$ cat config.mk
export PLATFORM = ihp-sg13g2
export DESIGN_NAME = regwr_arbiter_flat
export DESIGN_NICKNAME = d
export VERILOG_FILES = /design/src/rtl/regfile_pkg.sv /design/src/rtl/regwr_arbiter_if.sv /design/src/rtl/rr_pick.sv /design/src/rtl/regwr_arbiter.sv /design/src/flat_wrapper.sv
export SDC_FILE = /design/constraint.sdc
export NUM_CORES = 1
export LEC_CHECK = 0
export ABC_AREA = 1
export BUFFER_PORTS_ARGS = -buffer_cell sg13g2_buf_2
export CAP_MARGIN = 20
export CORE_UTILIZATION = 44
export DETAILED_ROUTE_END_ITERATION = 7
export GPL_ROUTABILITY_DRIVEN = 0
export GPL_TIMING_DRIVEN = 0
export HOLD_SLACK_MARGIN = 0.1
export PLACE_DENSITY = 0.88
export SLEW_MARGIN = 10
export SYNTH_ARGS = -nofsm -noshare
export SYNTH_HDL_FRONTEND = slang
export SYNTH_SLANG_ARGS = --single-unit
$ cat constraint.sdc
create_clock -name CLK -period 1.35 [get_ports CLK]
set_clock_uncertainty 0.15 [all_clocks]
set_input_delay 0.2025 -clock CLK [delete_from_list [all_inputs] [get_ports CLK]]
set_output_delay 0.2025 -clock CLK [all_outputs]
set_load 0.03 [all_outputs]
$ cat src/rtl/regfile_pkg.sv
// regfile_pkg: shared register-file widths, arbiter state encoding and index helpers
package regfile_pkg;
    localparam int RF_AW = 3;
    localparam int RF_DW = 8;
    localparam int IW = 2;
    typedef enum logic {ARB_IDLE, ARB_LOCK} arb_state_t;
    function automatic logic [3:0] idx2oh(input logic [IW-1:0] i);
        return 4'b0001 << i;
    endfunction
endpackage

$ cat src/rtl/regwr_arbiter_if.sv
// regwr_arbiter_if: requester handshake plus registered register-file write command
interface regwr_arbiter_if #(
    parameter int NREQ = 3,
    parameter int AW = 3,
    parameter int DW = 8
);
    logic stall;
    logic [NREQ-1:0] req_valid;
    logic [NREQ-1:0] req_last;
    logic [NREQ*AW-1:0] req_addr;
    logic [NREQ*DW-1:0] req_data;
    logic [NREQ-1:0] req_ready;
    logic wd;
    logic [AW-1:0] wdpick;
    logic [DW-1:0] data;
    logic [NREQ-1:0] owner;
    logic busy;
    modport master (
        output stall, req_valid, req_last, req_addr, req_data,
        input req_ready, wd, wdpick, data, owner, busy
    );
    modport slave (
        input stall, req_valid, req_last, req_addr, req_data,
        output req_ready, wd, wdpick, data, owner, busy
    );
endinterface

$ cat src/rtl/rr_pick.sv
// rr_pick: combinational round-robin picker, first request at or after ptr wins
module rr_pick import regfile_pkg::*; #(
    parameter int NREQ = 3
) (
    input  logic [NREQ-1:0] req,
    input  logic [IW-1:0]   ptr,
    output logic [NREQ-1:0] gnt,
    output logic [IW-1:0]   idx,
    output logic            any
);
    int j;
    logic [3:0] oh;
    // Scan farthest-first so the nearest request to ptr overwrites the rest
    always_comb begin
        idx = '0;
        j = 0;
        for (int k = NREQ - 1; k >= 0; k--) begin
            j = (int'(ptr) + k) % NREQ;
            if (req[j]) idx = IW'(j);
        end
    end
    assign any = |req;
    assign oh = idx2oh(idx);
    assign gnt = any ? oh[NREQ-1:0] : '0;
endmodule

$ cat src/rtl/regwr_arbiter.sv
// regwr_arbiter: round-robin write-port arbiter with locked bursts and a registered
// write command for the register file
module regwr_arbiter import regfile_pkg::*; #(
    parameter int NREQ = 3,
    parameter int AW = RF_AW,
    parameter int DW = RF_DW
) (
    input logic CLK,
    input logic RST,
    regwr_arbiter_if.slave bus
);
    arb_state_t state;
    logic [IW-1:0] ptr;
    logic [IW-1:0] own_idx;
    logic [IW-1:0] pick_idx;
    logic [IW-1:0] cur_idx;
    logic [IW-1:0] nxt_idx;
    logic [NREQ-1:0] pick_gnt;
    logic pick_any;
    logic xfer;
    logic [3:0] cur_oh;

    rr_pick #(.NREQ(NREQ)) u_pick (
        .req(bus.req_valid),
        .ptr(ptr),
        .gnt(pick_gnt),
        .idx(pick_idx),
        .any(pick_any)
    );

    // In LOCK the owner is offered ready even while its valid is low
    assign bus.req_ready = bus.stall ? '0 : (state == ARB_LOCK) ? bus.owner : pick_gnt;
    assign cur_idx = (state == ARB_LOCK) ? own_idx : pick_idx;
    assign xfer = !bus.stall && ((state == ARB_LOCK) ? bus.req_valid[cur_idx] : pick_any);
    assign nxt_idx = (cur_idx == IW'(NREQ - 1)) ? '0 : cur_idx + 1'b1;
    assign cur_oh = idx2oh(cur_idx);

    always_ff @(posedge CLK or posedge RST) begin
        if (RST) begin
            state <= ARB_IDLE;
            ptr <= '0;
            own_idx <= '0;
            bus.wd <= 1'b0;
            bus.wdpick <= '0;
            bus.data <= '0;
            bus.owner <= '0;
            bus.busy <= 1'b0;
        end else begin
            bus.wd <= xfer;
            if (xfer) begin
                bus.wdpick <= bus.req_addr[int'(cur_idx)*AW +: AW];
                bus.data <= bus.req_data[int'(cur_idx)*DW +: DW];
                if (bus.req_last[cur_idx]) begin
                    state <= ARB_IDLE;
                    ptr <= nxt_idx;
                    bus.owner <= '0;
                    bus.busy <= 1'b0;
                end else begin
                    state <= ARB_LOCK;
                    own_idx <= cur_idx;
                    bus.owner <= cur_oh[NREQ-1:0];
                    bus.busy <= 1'b1;
                end
            end
        end
    end
endmodule
$ cat src/flat_wrapper.sv
// flat-port wrapper written by rule: the top's interface ports become plain ports
module regwr_arbiter_flat import regfile_pkg::*;
#(
    parameter int NREQ = 3,
    parameter int AW = RF_AW,
    parameter int DW = RF_DW
)
  (CLK, RST, bus_stall, bus_req_valid, bus_req_last, bus_req_addr, bus_req_data, bus_req_ready, bus_wd, bus_wdpick, bus_data, bus_owner, bus_busy);
  regwr_arbiter_if #(.NREQ(NREQ), .AW(AW), .DW(DW)) bus_i ();
  input logic CLK;
  input logic RST;
  input wire logic [$bits(bus_i.stall)-1:0] bus_stall;
  input wire logic [$bits(bus_i.req_valid)-1:0] bus_req_valid;
  input wire logic [$bits(bus_i.req_last)-1:0] bus_req_last;
  input wire logic [$bits(bus_i.req_addr)-1:0] bus_req_addr;
  input wire logic [$bits(bus_i.req_data)-1:0] bus_req_data;
  output wire logic [$bits(bus_i.req_ready)-1:0] bus_req_ready;
  output wire logic [$bits(bus_i.wd)-1:0] bus_wd;
  output wire logic [$bits(bus_i.wdpick)-1:0] bus_wdpick;
  output wire logic [$bits(bus_i.data)-1:0] bus_data;
  output wire logic [$bits(bus_i.owner)-1:0] bus_owner;
  output wire logic [$bits(bus_i.busy)-1:0] bus_busy;
  assign bus_i.stall = bus_stall;
  assign bus_i.req_valid = bus_req_valid;
  assign bus_i.req_last = bus_req_last;
  assign bus_i.req_addr = bus_req_addr;
  assign bus_i.req_data = bus_req_data;
  assign bus_req_ready = bus_i.req_ready;
  assign bus_wd = bus_i.wd;
  assign bus_wdpick = bus_i.wdpick;
  assign bus_data = bus_i.data;
  assign bus_owner = bus_i.owner;
  assign bus_busy = bus_i.busy;
  regwr_arbiter #(.NREQ(NREQ), .AW(AW), .DW(DW)) u_core (.CLK(CLK), .RST(RST), .bus(bus_i));
endmodule
Word-level counts from Yosys, hierarchy flattened
Cells that the tools add are included.

operators by class
  add/sub/neg operators = 3
  $mul = 1
  divide/modulo/power cells = 3
  $lt $le $gt $ge = 4
  equality and inequality tests = 1
  shift operators = 4
  muxes and demuxes = 24
  bitwise operators = 1
  reduce and logical (&&, ||, !) cells = 5

operator list
  operator               count
  $lt 32x4->1 const B    3
  $mod 32x3->32 const B  2
  $mod 3x3->32 const B   1
  $shiftx 9x32->3        1
  $shiftx 24x6->8        1
  $mux 3                 4
  $bmux 1 s2             5
  $mux 1                 10
  $mux 2                 5
  $shl 1x2->3 const A    2
  $mul 2x2->4 const B    1
  $reduce_and 2->1       2
  $add 2x1->3 const B    1
  $add 2x2->3 const B    1
  $lt 2x3->1 const B     1
  $reduce_or 3->1        1
  $add 2x1->2 const B    1
  $eq 2x2->1 const B     1
  $logic_and 1x1->1      1
  $logic_not 1->1        1
  $not 1->1              1

storage, ports and cells
  bits in registers = 20
  bits of input ports = 42
  output and inout bits = 19
  word-level logic and storage cells = 53

Logic depth before layout (Yosys ltp)
Gate-level depths: netlist of the first run.

  depth after elaboration = 14
  mapped depth = 15
  mapped depth without buffers = 15

Cells and area by module
Synthesis of the first run repeated with hierarchy kept, for this count alone.

unflattened totals
  cell total of the unflattened synthesis = 186
  area, all modules = 2331.5 um2

modules (own cells, without submodules)
  module         instances  cells an instance  area each (um2)  seq. area each (um2)
  regwr_arbiter  1          170                2195.4           979.8
  rr_pick        1          16                 136.1            0.0

Least setup slack after synthesis of the first run
OpenSTA, ideal clock, no wires.

  path type = reg2reg
  start = reg u_core.bus.busy (netlist name)
  end = reg u_core.bus.data[0] (netlist name)
  setup time = 127 ps
  arrival = 1121 ps
  required time = 1073 ps
  path slack = -49 ps
  stages on the path, launching flop included = 10
  buffers on the path = 1
  period minus slack after synthesis = 1399 ps
  cell sequence = dfrbpq_1 -> inv_1 -> nand2_1 -> nand2_2 -> inv_1 -> nand3_1 -> nand3_1 -> nand2_2 -> buf_4 -> o21ai_1

Worst setup path after layout of the first run
  start = reg u_core.ptr[0]
  end = reg u_core.bus.data[7] (netlist name)

between the ends
  word-level cells in the longest chain between the ends = 13
  elaborated cells between the ends (all ways) = 23
  classes of those cells = 2 x add/sub; 3 x div; 1 x shift; 16 x mux; 1 x reduce/logical

ends and longest elaborated chain
  item                                                                     RTL line             source
  from (decl)                                                              regwr_arbiter.sv:13  logic [IW-1:0] ptr;
  from (signal assigned)                                                   regwr_arbiter.sv:55  ptr <= nxt_idx;
  $add 2x2->3                                                              rr_pick.sv:18        j = (int'(ptr) + k) % NREQ;
  $mod 32x3->32                                                            rr_pick.sv:18
  $bmux 1 s2                                                               rr_pick.sv:19        if (req[j]) idx = IW'(j);
  $mux 1 (implied by the code) (2 in series)                               rr_pick.sv:19
  $mux 2 (2 in series)                                                     rr_pick.sv:19
  $mux 2 *                                                                 rr_pick.sv:19
  $mux 2 *                                                                 regwr_arbiter.sv:33  assign cur_idx = (state == ARB_LOCK) ? own_idx : pick_idx;
  parallel branches: the longest is 4 deep, another holds $shiftx 24x6->8  -

Every way passes the cells marked *. The select of a mux whose other input is x is not followed.
A chain may end at the register's enable or synchronous reset.

==> results.py, run 1 <==
metrics = {
    "status": {
        "status": "finished, violations left",
        "violations": "setup timing",
    },
    "clocking": {
        "numClockSinks": 20,
        "clock_latency_ps": 190,
        "cts_made_buffers": 5,
        "clock_path_buffers": 2,
        "cts.clk_slew.worst_paths_ps": 50,
        "cts_max_level": 2,
        "cts_root_buf": "buf_4",
        "cts_tree": "done",
    },
    "sta": {
        "worst_slew_pin_slew_ps": 262,
        "slew_headroom_pct": 89.5,
        "finalCritPeriodShare_pct": 121,
        "hold_viol": 0,
        "fmax_ghz": 0.613,
        "period_minus_slack_ps": 1630,
        "fin_setup_tns_ps": -5240,
        "drv_fanout": 0,
        "grt_setup_unrepaired": "true",
        "maxSlewViolCount": 0,
        "fin_ws_ps": -283,
        "finalSetupViolations": 22,
    },
    "grt": {
        "grt_pass1_vias": 1434,
        "track_usage_pct": 7.26,
        "grt_max_degree": 9,
        "grt_pass1_wl_um": 8840,
        "overflow": 0,
        "antenna_found_initial": 0,
    },
    "floorplan": {
        "io_pins": 61,
        "core-area_mm2": 0.00474,
        "core.rowCount": 18,
        "fp.dieW_um": 105,
        "die_h_um": 105,
        "tapCellCount": 0,
        "dieArea_mm2": 0.0111,
        "start_util_pct": 45.8,
    },
    "layout": {
        "final_common_cell": "nand2_1",
        "antenna_cells": 0,
        "drive_gt1_share_pct": 37.1,
        "area.growth.synth_to_final_pct": 57.9,
        "layout_common_cells": "nand2_1, buf_2, buf_1, dfrbpq_1, nand2_2",
        "fillers": 213,
        "stdcell_count": 278,
        "final_area_mm2": 0.00343,
        "layout.nets": 319,
    },
    "route": {
        "ant_nets": 0,
        "avgViaCountPerCell": 5.63,
        "vias": 1566,
        "first_pass_iters": 4,
        "avgRoutedWirePerCell_um": 23.9,
        "drcViolationCount": 0,
        "wl_um": 6650,
        "drt_iter0_drc": 221,
    },
    "setup_path": {
        "arrival_ps": 1530,
        "r2r-start": "u_core.ptr[0]",
        "critPathMaxFanout": 8,
        "criticalPathCategory": "flip-flop to flip-flop",
        "startpoint_type": "flip-flop",
        "cp-startpoint": "u_core.ptr[0]",
        "critPathCaptureType": "flip-flop",
        "critPathRequiredTime_ps": 1250,
    },
    "power_and_ir_drop": {
        "powerDensity_mw_per_mm2": 964,
        "max-vdd-ir-drop_uv": 10800,
        "finalPower_mw": 3.30,
        "p_leak_nw": 112,
    },
    "worst_hold_path": {
        "hold_class": "input pin to async pin",
    },
    "yosys": {
        "yosysTopAreaCell": "dfrbpq_1",
        "synthCells": 165,
        "avgSynthCellArea_um2": 13.2,
        "synth_cell_types": 17,
        "syn_nets": 207,
        "seq_area_frac_synth_pct": 45.2,
        "yosys_warnings": 1,
        "yosys-top-cells-area": "dfrbpq_1, nand2_1, a21oi_1",
        "synth_area_mm2": 0.00217,
        "yosys.area.top_type_share_pct": 45.2,
        "synth_seq_cells": 20,
    },
    "placed_design": {
        "dp_cells": 233,
        "dp_slack_ps": -476,
        "place_hpwl_um": 4200,
        "portBuffers": 60,
        "post_dp_cell_area_mm2": 0.00277,
    },
    "run": {
        "drv_cap": 0,
    },
}
[cell families (layout without fill, tap and decap cells)]
kind of cell    after synthesis  after routing  share of synthesized area, %
flops                        20             20                          45.2
compound gates               28             28                          12.0
simple gates                104            104                          38.5
buf+inv                      13            126                          4.43
[sequential cells by signal, summed over array words and instances (netlist names)]
signal,flops
u_core.bus.owner,3
u_core.bus.wd,1
u_core.bus.data,8
u_core.ptr,2
u_core.own_idx,2
u_core.bus.wdpick,3
u_core.bus.busy,1
[power by group]
group	switching, mW	internal (mW)
combinational	0.999	0.735
clock	0.131	0.161
sequential	0.110	1.16
[what timing repair did]
action,CTS,global route
hold buffers,11,0
pin swaps,21,11
endpoints found under the hold margin,11,0
endpoints found under the setup margin,21,23
gates resized for setup,21,13
setup buffers,29,4
cloned,0,0
[worst max-delay path, stage by stage (launching register included)]
cell      delay (ps)
dfrbpq_2         200
inv_2             30
nand3_1          100
nand2_1           90
nand2_2           70
nand2_2           50
nand2_2          110
inv_2             70
nand3_1          120
nand3_1           90
nand2_2          130
buf_8            120
buf_16            80
o21ai_1           90
[cells in the mapped netlist, drive strengths merged]
master	n
a21oi	14
a221oi	1
buf	5
dfrbpq	20
inv	8
nand2	80
nand2b	1
nand3	11
nand4	3
nor2	3
nor2b	6
o21ai	13
[final timing paths]
check                                       endpoint  slack [ps]  cells after the start
worst max-delay path              u_core.bus.data[7]        -280                     13
worst min-delay path            u_core.bus.wdpick[2]         120                      2
worst max register to register    u_core.bus.data[7]        -280                     13
worst min register to register    u_core.bus.data[0]         140                      2
max in group asynchronous        u_core.bus.owner[1]         340                      4
min in group CLK                  u_core.bus.data[0]         130                      5
[layer usage]
| layer | GRT usage (%) | vias to the layer above | routed length (um) |
|---|---|---|---|
| Metal2 | 19.6 | 703 | 3460 |
| Metal1 | - | 780 | - |
| Metal4 | 0 | 2 | 535 |
| Metal5 | 0 | - | 9 |
| Metal3 | 10.6 | 81 | 2640 |
[cell type report]
type / count / area, um2 / area share [%]
buffer: 5 / 70.8 / 2.07
multi-input combinational: 132 / 1130 / 33.1
timing repair buffer: 105 / 1090 / 31.9
sequential: 20 / 985 / 28.8
inverter: 8 / 49.0 / 1.43
clock buffer: 8 / 94.3 / 2.75
[metrics by stage]
| stage | hold slack, ps | util (%) |
|---|---|---|
| finish | 122 | 72.3 |
| global route | 120 | 72.3 |
| CTS | 125 | 70.1 |
| detailed placement | 131 | 58.6 |
| global placement | 127 | 57.4 |
| floorplan | 116 | - |
Note: power is estimated with default switching activity, not from simulation.
==> run 2, diff against run 1 <==
--- a/config.mk
+++ b/config.mk
@@ -13,8 +13,9 @@
 export GPL_ROUTABILITY_DRIVEN = 0
 export GPL_TIMING_DRIVEN = 0
 export HOLD_SLACK_MARGIN = 0.1
-export PLACE_DENSITY = 0.88
+export PLACE_DENSITY = 0.87
 export SLEW_MARGIN = 10
 export SYNTH_ARGS = -nofsm -noshare
 export SYNTH_HDL_FRONTEND = slang
+export SYNTH_HIERARCHICAL = 1
 export SYNTH_SLANG_ARGS = --single-unit
==> results.py, run 2 <==
metrics = {
    "route": {
        "ant_nets": 0,
        "wl_metal3_um": 3030,
        "avgRoutedWirePerCell_um": 23.6,
        "wl_um": 7240,
        "wl_metal4_um": 493,
        "wl_metal2_um": 3720,
        "drt_iter0_drc": 148,
        "first_pass_iters": 4,
        "drcViolationCount": 0,
        "avgViaCountPerCell": 5.45,
        "vias": 1673,
    },
    "yosys": {
        "synth_seq_cells": 20,
        "yosys-top-cells-area": "dfrbpq_1, nand2_1, o21ai_1",
        "synth_top_flop_cell": "dfrbpq_1",
        "syn_nets": 228,
        "seq_area_frac_synth_pct": 42.0,
        "yosys.area.top_type_share_pct": 42.0,
        "synth_area_mm2": 0.00233,
        "yosysTopAreaCell": "dfrbpq_1",
        "ys_top_cells_by_count": "nand2_1, dfrbpq_1, o21ai_1, a21oi_1",
        "yosys_warnings": 5,
        "avgSynthCellArea_um2": 12.5,
        "synthCells": 186,
        "yosysMostFrequentCell": "nand2_1",
        "synth_cell_types": 18,
    },
    "sta": {
        "fin_ws_ps": -240,
        "fmax_ghz": 0.629,
        "period_minus_slack_ps": 1590,
        "hold_viol": 0,
        "slew_headroom_pct": 90.7,
        "finalCritPeriodShare_pct": 118,
        "grt_setup_unrepaired": "true",
        "fin_setup_tns_ps": -4120,
        "worst_slew_pin_slew_ps": 232,
        "drv_fanout": 0,
        "maxSlewViolCount": 0,
        "finalSetupViolations": 20,
    },
    "power_and_ir_drop": {
        "max-vdd-ir-drop_uv": 8090,
        "powerDensity_mw_per_mm2": 982,
        "finalPower_mw": 3.71,
        "p_leak_nw": 110,
    },
    "worst_hold_path": {
        "hold_class": "input pin to flip-flop",
        "hold_path.startpoint": "bus_req_data[10]",
    },
    "status": {
        "violations": "setup timing",
        "status": "finished, violations left",
    },
    "setup_path": {
        "cp-startpoint": "u_core/ptr[0]",
        "r2r-start": "u_core/ptr[0]",
        "criticalPathCategory": "flip-flop to flip-flop",
        "arrival_ps": 1500,
        "critPathCaptureType": "flip-flop",
        "critPathRequiredTime_ps": 1260,
        "startpoint_type": "flip-flop",
        "critPathMaxFanout": 8,
    },
    "run": {
        "drv_cap": 0,
    },
    "layout": {
        "antenna_cells": 0,
        "top_register": "u_core/bus.data",
        "layout_common_cells": "buf_2, nand2_1, buf_1",
        "stdcell_count": 307,
        "area.growth.synth_to_final_pct": 62.0,
        "fillers": 203,
        "final_common_cell": "buf_2",
        "top_regs": "u_core/bus.data: 8 flops, u_core/bus.owner: 3 flops, u_core/bus.wdpick: 3 flops",
        "layout.nets": 348,
        "drive_gt1_share_pct": 40.1,
        "largest_reg_flops": 8,
    },
    "grt": {
        "overflow": 0,
        "grt_pass1_vias": 1630,
        "track_usage_pct": 8.43,
        "grt_max_degree": 9,
        "grt_pass1_wl_um": 10600,
        "antenna_found_initial": 0,
    },
    "placed_design": {
        "dp_slack_ps": -639,
        "place_hpwl_um": 4710,
        "portBuffers": 60,
        "dp_cells": 256,
    },
    "clocking": {
        "numClockSinks": 20,
        "cts_max_level": 2,
        "cts_made_buffers": 5,
        "clock_latency_ps": 190,
        "cts_root_buf": "buf_4",
        "clock_path_buffers": 2,
        "cts.clk_slew.worst_paths_ps": 40,
        "cts_tree": "done",
    },
    "floorplan": {
        "core-area_mm2": 0.00493,
        "die_h_um": 108,
        "fp.dieW_um": 108,
        "start_util_pct": 47.3,
        "io_pins": 61,
        "tapCellCount": 0,
        "core.rowCount": 18,
        "dieArea_mm2": 0.0116,
    },
}
==> run 2: power breakdown <==
group / switching (mW) / internal (mW) / total, mW
clock: 0.134 / 0.161 / 0.295
combinational: 1.19 / 0.951 / 2.14
sequential: 0.102 / 1.17 / 1.28
==> run 2: cells by family after synthesis <==
kind of cell	count (synthesis)	synth area share, %
buffers and inverters	23	7.55
AND/OR/NAND/NOR	109	37.2
AO/OA/AOI/OAI	34	13.2
flip-flops	20	42.0
==> run 2: worst paths after layout <==
kind	to	slack, ps	cells after the start
worst max register to register	u_core/bus.wdpick[1]	-240	12
min in group asynchronous	u_core/bus.data[4]	250	3
max in group asynchronous	u_core/own_idx[0]	490	4
worst max-delay path	u_core/bus.wdpick[1]	-240	12
worst min register to register	u_core/bus.data[7]	140	2
worst min-delay path	u_core/bus.data[2]	140	5
==> run 2: critical path: stages, from the launching register on <==
cell and delay [ps]:
dfrbpq_2 200, nand3b_1 140, nor2b_2 130, nand2_1 50, nand2_2 110, nor3_2 150, nor2_2 70, nand2_2 50
nand2_2 70, buf_8 110, buf_8 80, buf_16 70, o21ai_1 80
==> run 2: final cells by class <==
| cell class | count | area (um2) | share of cell area [%] |
|---|---|---|---|
| plain buffers | 6 | 120 | 3.17 |
| clock buffers | 8 | 94.3 | 2.50 |
| inverters | 15 | 94.3 | 2.50 |
| multi-input cells | 143 | 1260 | 33.2 |
| flip-flops and latches | 20 | 983 | 26.0 |
| repair buffers | 115 | 1230 | 32.6 |
==> run 2: what timing repair did <==
action,in CTS,in global routing
hold buffers,14,0
endpoints found under the setup margin,20,23
pin swaps,8,21
endpoints found under the hold margin,14,0
setup buffers,31,11
resized for setup,32,18
==> run 2: stage by stage <==
stage	utilization (%)	hold slack [ps]	cell area (um2)
after floorplan	-	126	2380
after global placement	59.3	126	2920
after detailed placement	60.8	130	3000
after CTS	74.4	124	3670
after global routing	76.6	147	3780
final	76.6	139	3780
==> run 2: per-layer routing <==
layer	track usage [%]	up-vias	part of all wire, %
Metal2	21.7	736	51
Metal3	12.4	89	42
Metal4	0.805	0	6.8
Metal5	0	-	0
Metal1	-	848	-
==> run 3, diff against run 2 <==
--- a/config.mk
+++ b/config.mk
@@ -6,7 +6,7 @@
 export NUM_CORES = 1
 export LEC_CHECK = 0
 export ABC_AREA = 1
-export BUFFER_PORTS_ARGS = -buffer_cell sg13g2_buf_2
+export BUFFER_PORTS_ARGS = -buffer_cell sg13g2_buf_4
 export CAP_MARGIN = 20
 export CORE_UTILIZATION = 44
 export DETAILED_ROUTE_END_ITERATION = 7
==> results.py, run 3 (synthesis gave the netlist of run 2 again) <==
metrics = {
    "layout": {
        "layout.nets": 344,
        "largest_reg_flops": 8,
        "antenna_cells": 0,
        "final_common_cell": "buf_4",
        "top_regs": "u_core/bus.data: 8 flops, u_core/bus.owner: 3 flops, u_core/bus.wdpick: 3 flops",
        "layout_common_cells": "buf_4, nand2_1, buf_1, nand2_2, o21ai_1",
        "area.growth.synth_to_final_pct": 74.9,
        "fin_util_pct": 82.7,
        "top_register": "u_core/bus.data",
        "drive_gt1_share_pct": 39.3,
    },
    "sta": {
        "grt_setup_unrepaired": "true",
        "period_minus_slack_ps": 1600,
        "maxSlewViolCount": 0,
        "fin_ws_ps": -250,
        "drv_fanout": 0,
        "finalSetupViolations": 22,
        "slew_headroom_pct": 89.9,
        "worst_slew_pin_slew_ps": 253,
        "hold_viol": 0,
        "finalCritPeriodShare_pct": 119,
        "fmax_ghz": 0.625,
    },
    "setup_path": {
        "criticalPathCategory": "flip-flop to flip-flop",
        "cp_top_family": "simple AND/OR/NAND/NOR gates",
        "critPathMaxFanout": 8,
        "startpoint_type": "flip-flop",
        "critPathCaptureType": "flip-flop",
        "worstPathBufferInverterCount": 5,
        "crit_chain": "inv_2 > nand2_2 > nand2_2 > nand2_2 > nand2_2 > buf_2 > nand2_2 > nand2_2 > nor2_2 > a21oi_2 > nand2_2 > nand2_2 > buf_8 > buf_16 > buf_16 > o21ai_1",
        "crit_path_top_delay_cell": "dfrbpq_2",
        "cp_common_cell": "nand2_2",
        "arrival_ps": 1500,
        "critPathRequiredTime_ps": 1250,
        "slowest_delay_ps": 200,
    },
    "power_and_ir_drop": {
        "finalPower_mw": 3.90,
        "powerDensity_mw_per_mm2": 956,
        "p_leak_nw": 99.7,
        "max-vdd-ir-drop_uv": 12700,
    },
    "clocking": {
        "cts_max_level": 2,
        "cts.clk_slew.worst_paths_ps": 40,
        "numClockSinks": 20,
        "cts_made_buffers": 5,
        "clock_latency_ps": 190,
        "clock_path_buffers": 2,
        "cts_tree": "done",
        "cts_root_buf": "buf_4",
    },
    "route": {
        "avgViaCountPerCell": 5.84,
        "vias": 1769,
        "first_pass_iters": 4,
        "wl_um": 7900,
        "ant_nets": 0,
        "drcViolationCount": 0,
        "avgRoutedWirePerCell_um": 26.1,
        "drt_iter0_drc": 136,
    },
    "floorplan": {
        "dieArea_mm2": 0.0116,
        "core-area_mm2": 0.00493,
        "core.rowCount": 18,
        "tapCellCount": 0,
        "io_pins": 61,
        "start_util_pct": 47.3,
        "fp.dieW_um": 108,
        "die_h_um": 108,
    },
    "grt": {
        "grt_pass1_vias": 1671,
        "grt_pass1_wl_um": 11500,
        "grt_max_degree": 9,
        "track_usage_pct": 9.37,
        "overflow": 0,
        "antenna_found_initial": 0,
    },
    "placed_design": {
        "portBuffers": 60,
        "place_hpwl_um": 4950,
    },
    "status": {
        "status": "finished, violations left",
        "violations": "setup timing",
    },
    "worst_hold_path": {
        "hold_class": "input pin to flip-flop",
    },
    "run": {
        "drv_cap": 0,
    },
}
[run 3: cell count changes in the layout (fill, tap and decap cells not counted), sizes merged]
cell,before,now
buf,115,111
[run 3: worst reg2reg max path, stage delays in order, from the launching register on]
cell and delay [ps]:
dfrbpq_2 200, inv_2 30, nand2_2 30, nand2_2 60
nand2_2 40, nand2_2 50, buf_2 80, nand2_2 40
nand2_2 120, nor2_2 110, a21oi_2 80, nand2_2 40
nand2_2 70, buf_8 110, buf_16 70, buf_16 70
o21ai_1 110
[run 3: what timing repair did]
action,in CTS,in global routing
setup endpoints to repair,23,23
endpoints found under the hold margin,14,0
cloned,0,0
pin swaps,16,14
hold buffers,14,0
setup buffers,28,18
resized for setup,34,13
[run 3: final timing paths]
kind                                          from                    to  slack (ps)  cells after the start
worst max-delay path                 u_core/ptr[1]    u_core/bus.data[4]        -250                     16
worst min-delay path              bus_req_data[10]    u_core/bus.data[2]         130                      5
worst max register to register       u_core/ptr[1]    u_core/bus.data[4]        -250                     16
worst min register to register  u_core/bus.data[2]    u_core/bus.data[2]         140                      2
max in group asynchronous                      RST   u_core/bus.owner[1]         480                      4
min in group asynchronous                      RST  u_core/bus.wdpick[2]         250                      3
[run 3: stage by stage]
stage / setup slack [ps] / TNS [ps] / cells / area [um2] / hold WS [ps]
finish: -250 / -4060 / 303 / 4080 / 130
global route: -355 / -6160 / 303 / 4080 / 135
CTS: -178 / -2670 / 299 / 3980 / 126
detailed placement: -653 / -9430 / 256 / 3320 / 134
global placement: -311 / -5250 / 246 / 3250 / 129
floorplan: -68.1 / -938 / 186 / 2380 / 126
[run 3: where the power goes]
part	switching (mW)	internal (mW)
clock	0.147	0.161
sequential	0.116	1.18
combinational	1.24	1.06
[run 3: layout make-up]
class	count	area [um2]
Clock buffer	8	94.3
Buffer	7	142
Fill cell	182	853
Multi-Input combinational cell	143	1260
Inverter	15	87.1
Sequential cell	20	985
Timing Repair Buffer	110	1510
[run 3: metal layers]
layer	GRT usage, %	routed length [um]	up-vias
Metal3	12.8	3080	131
Metal1	-	-	842
Metal4	1.10	880	0
Metal2	25.2	3940	796
Metal5	0	0	-
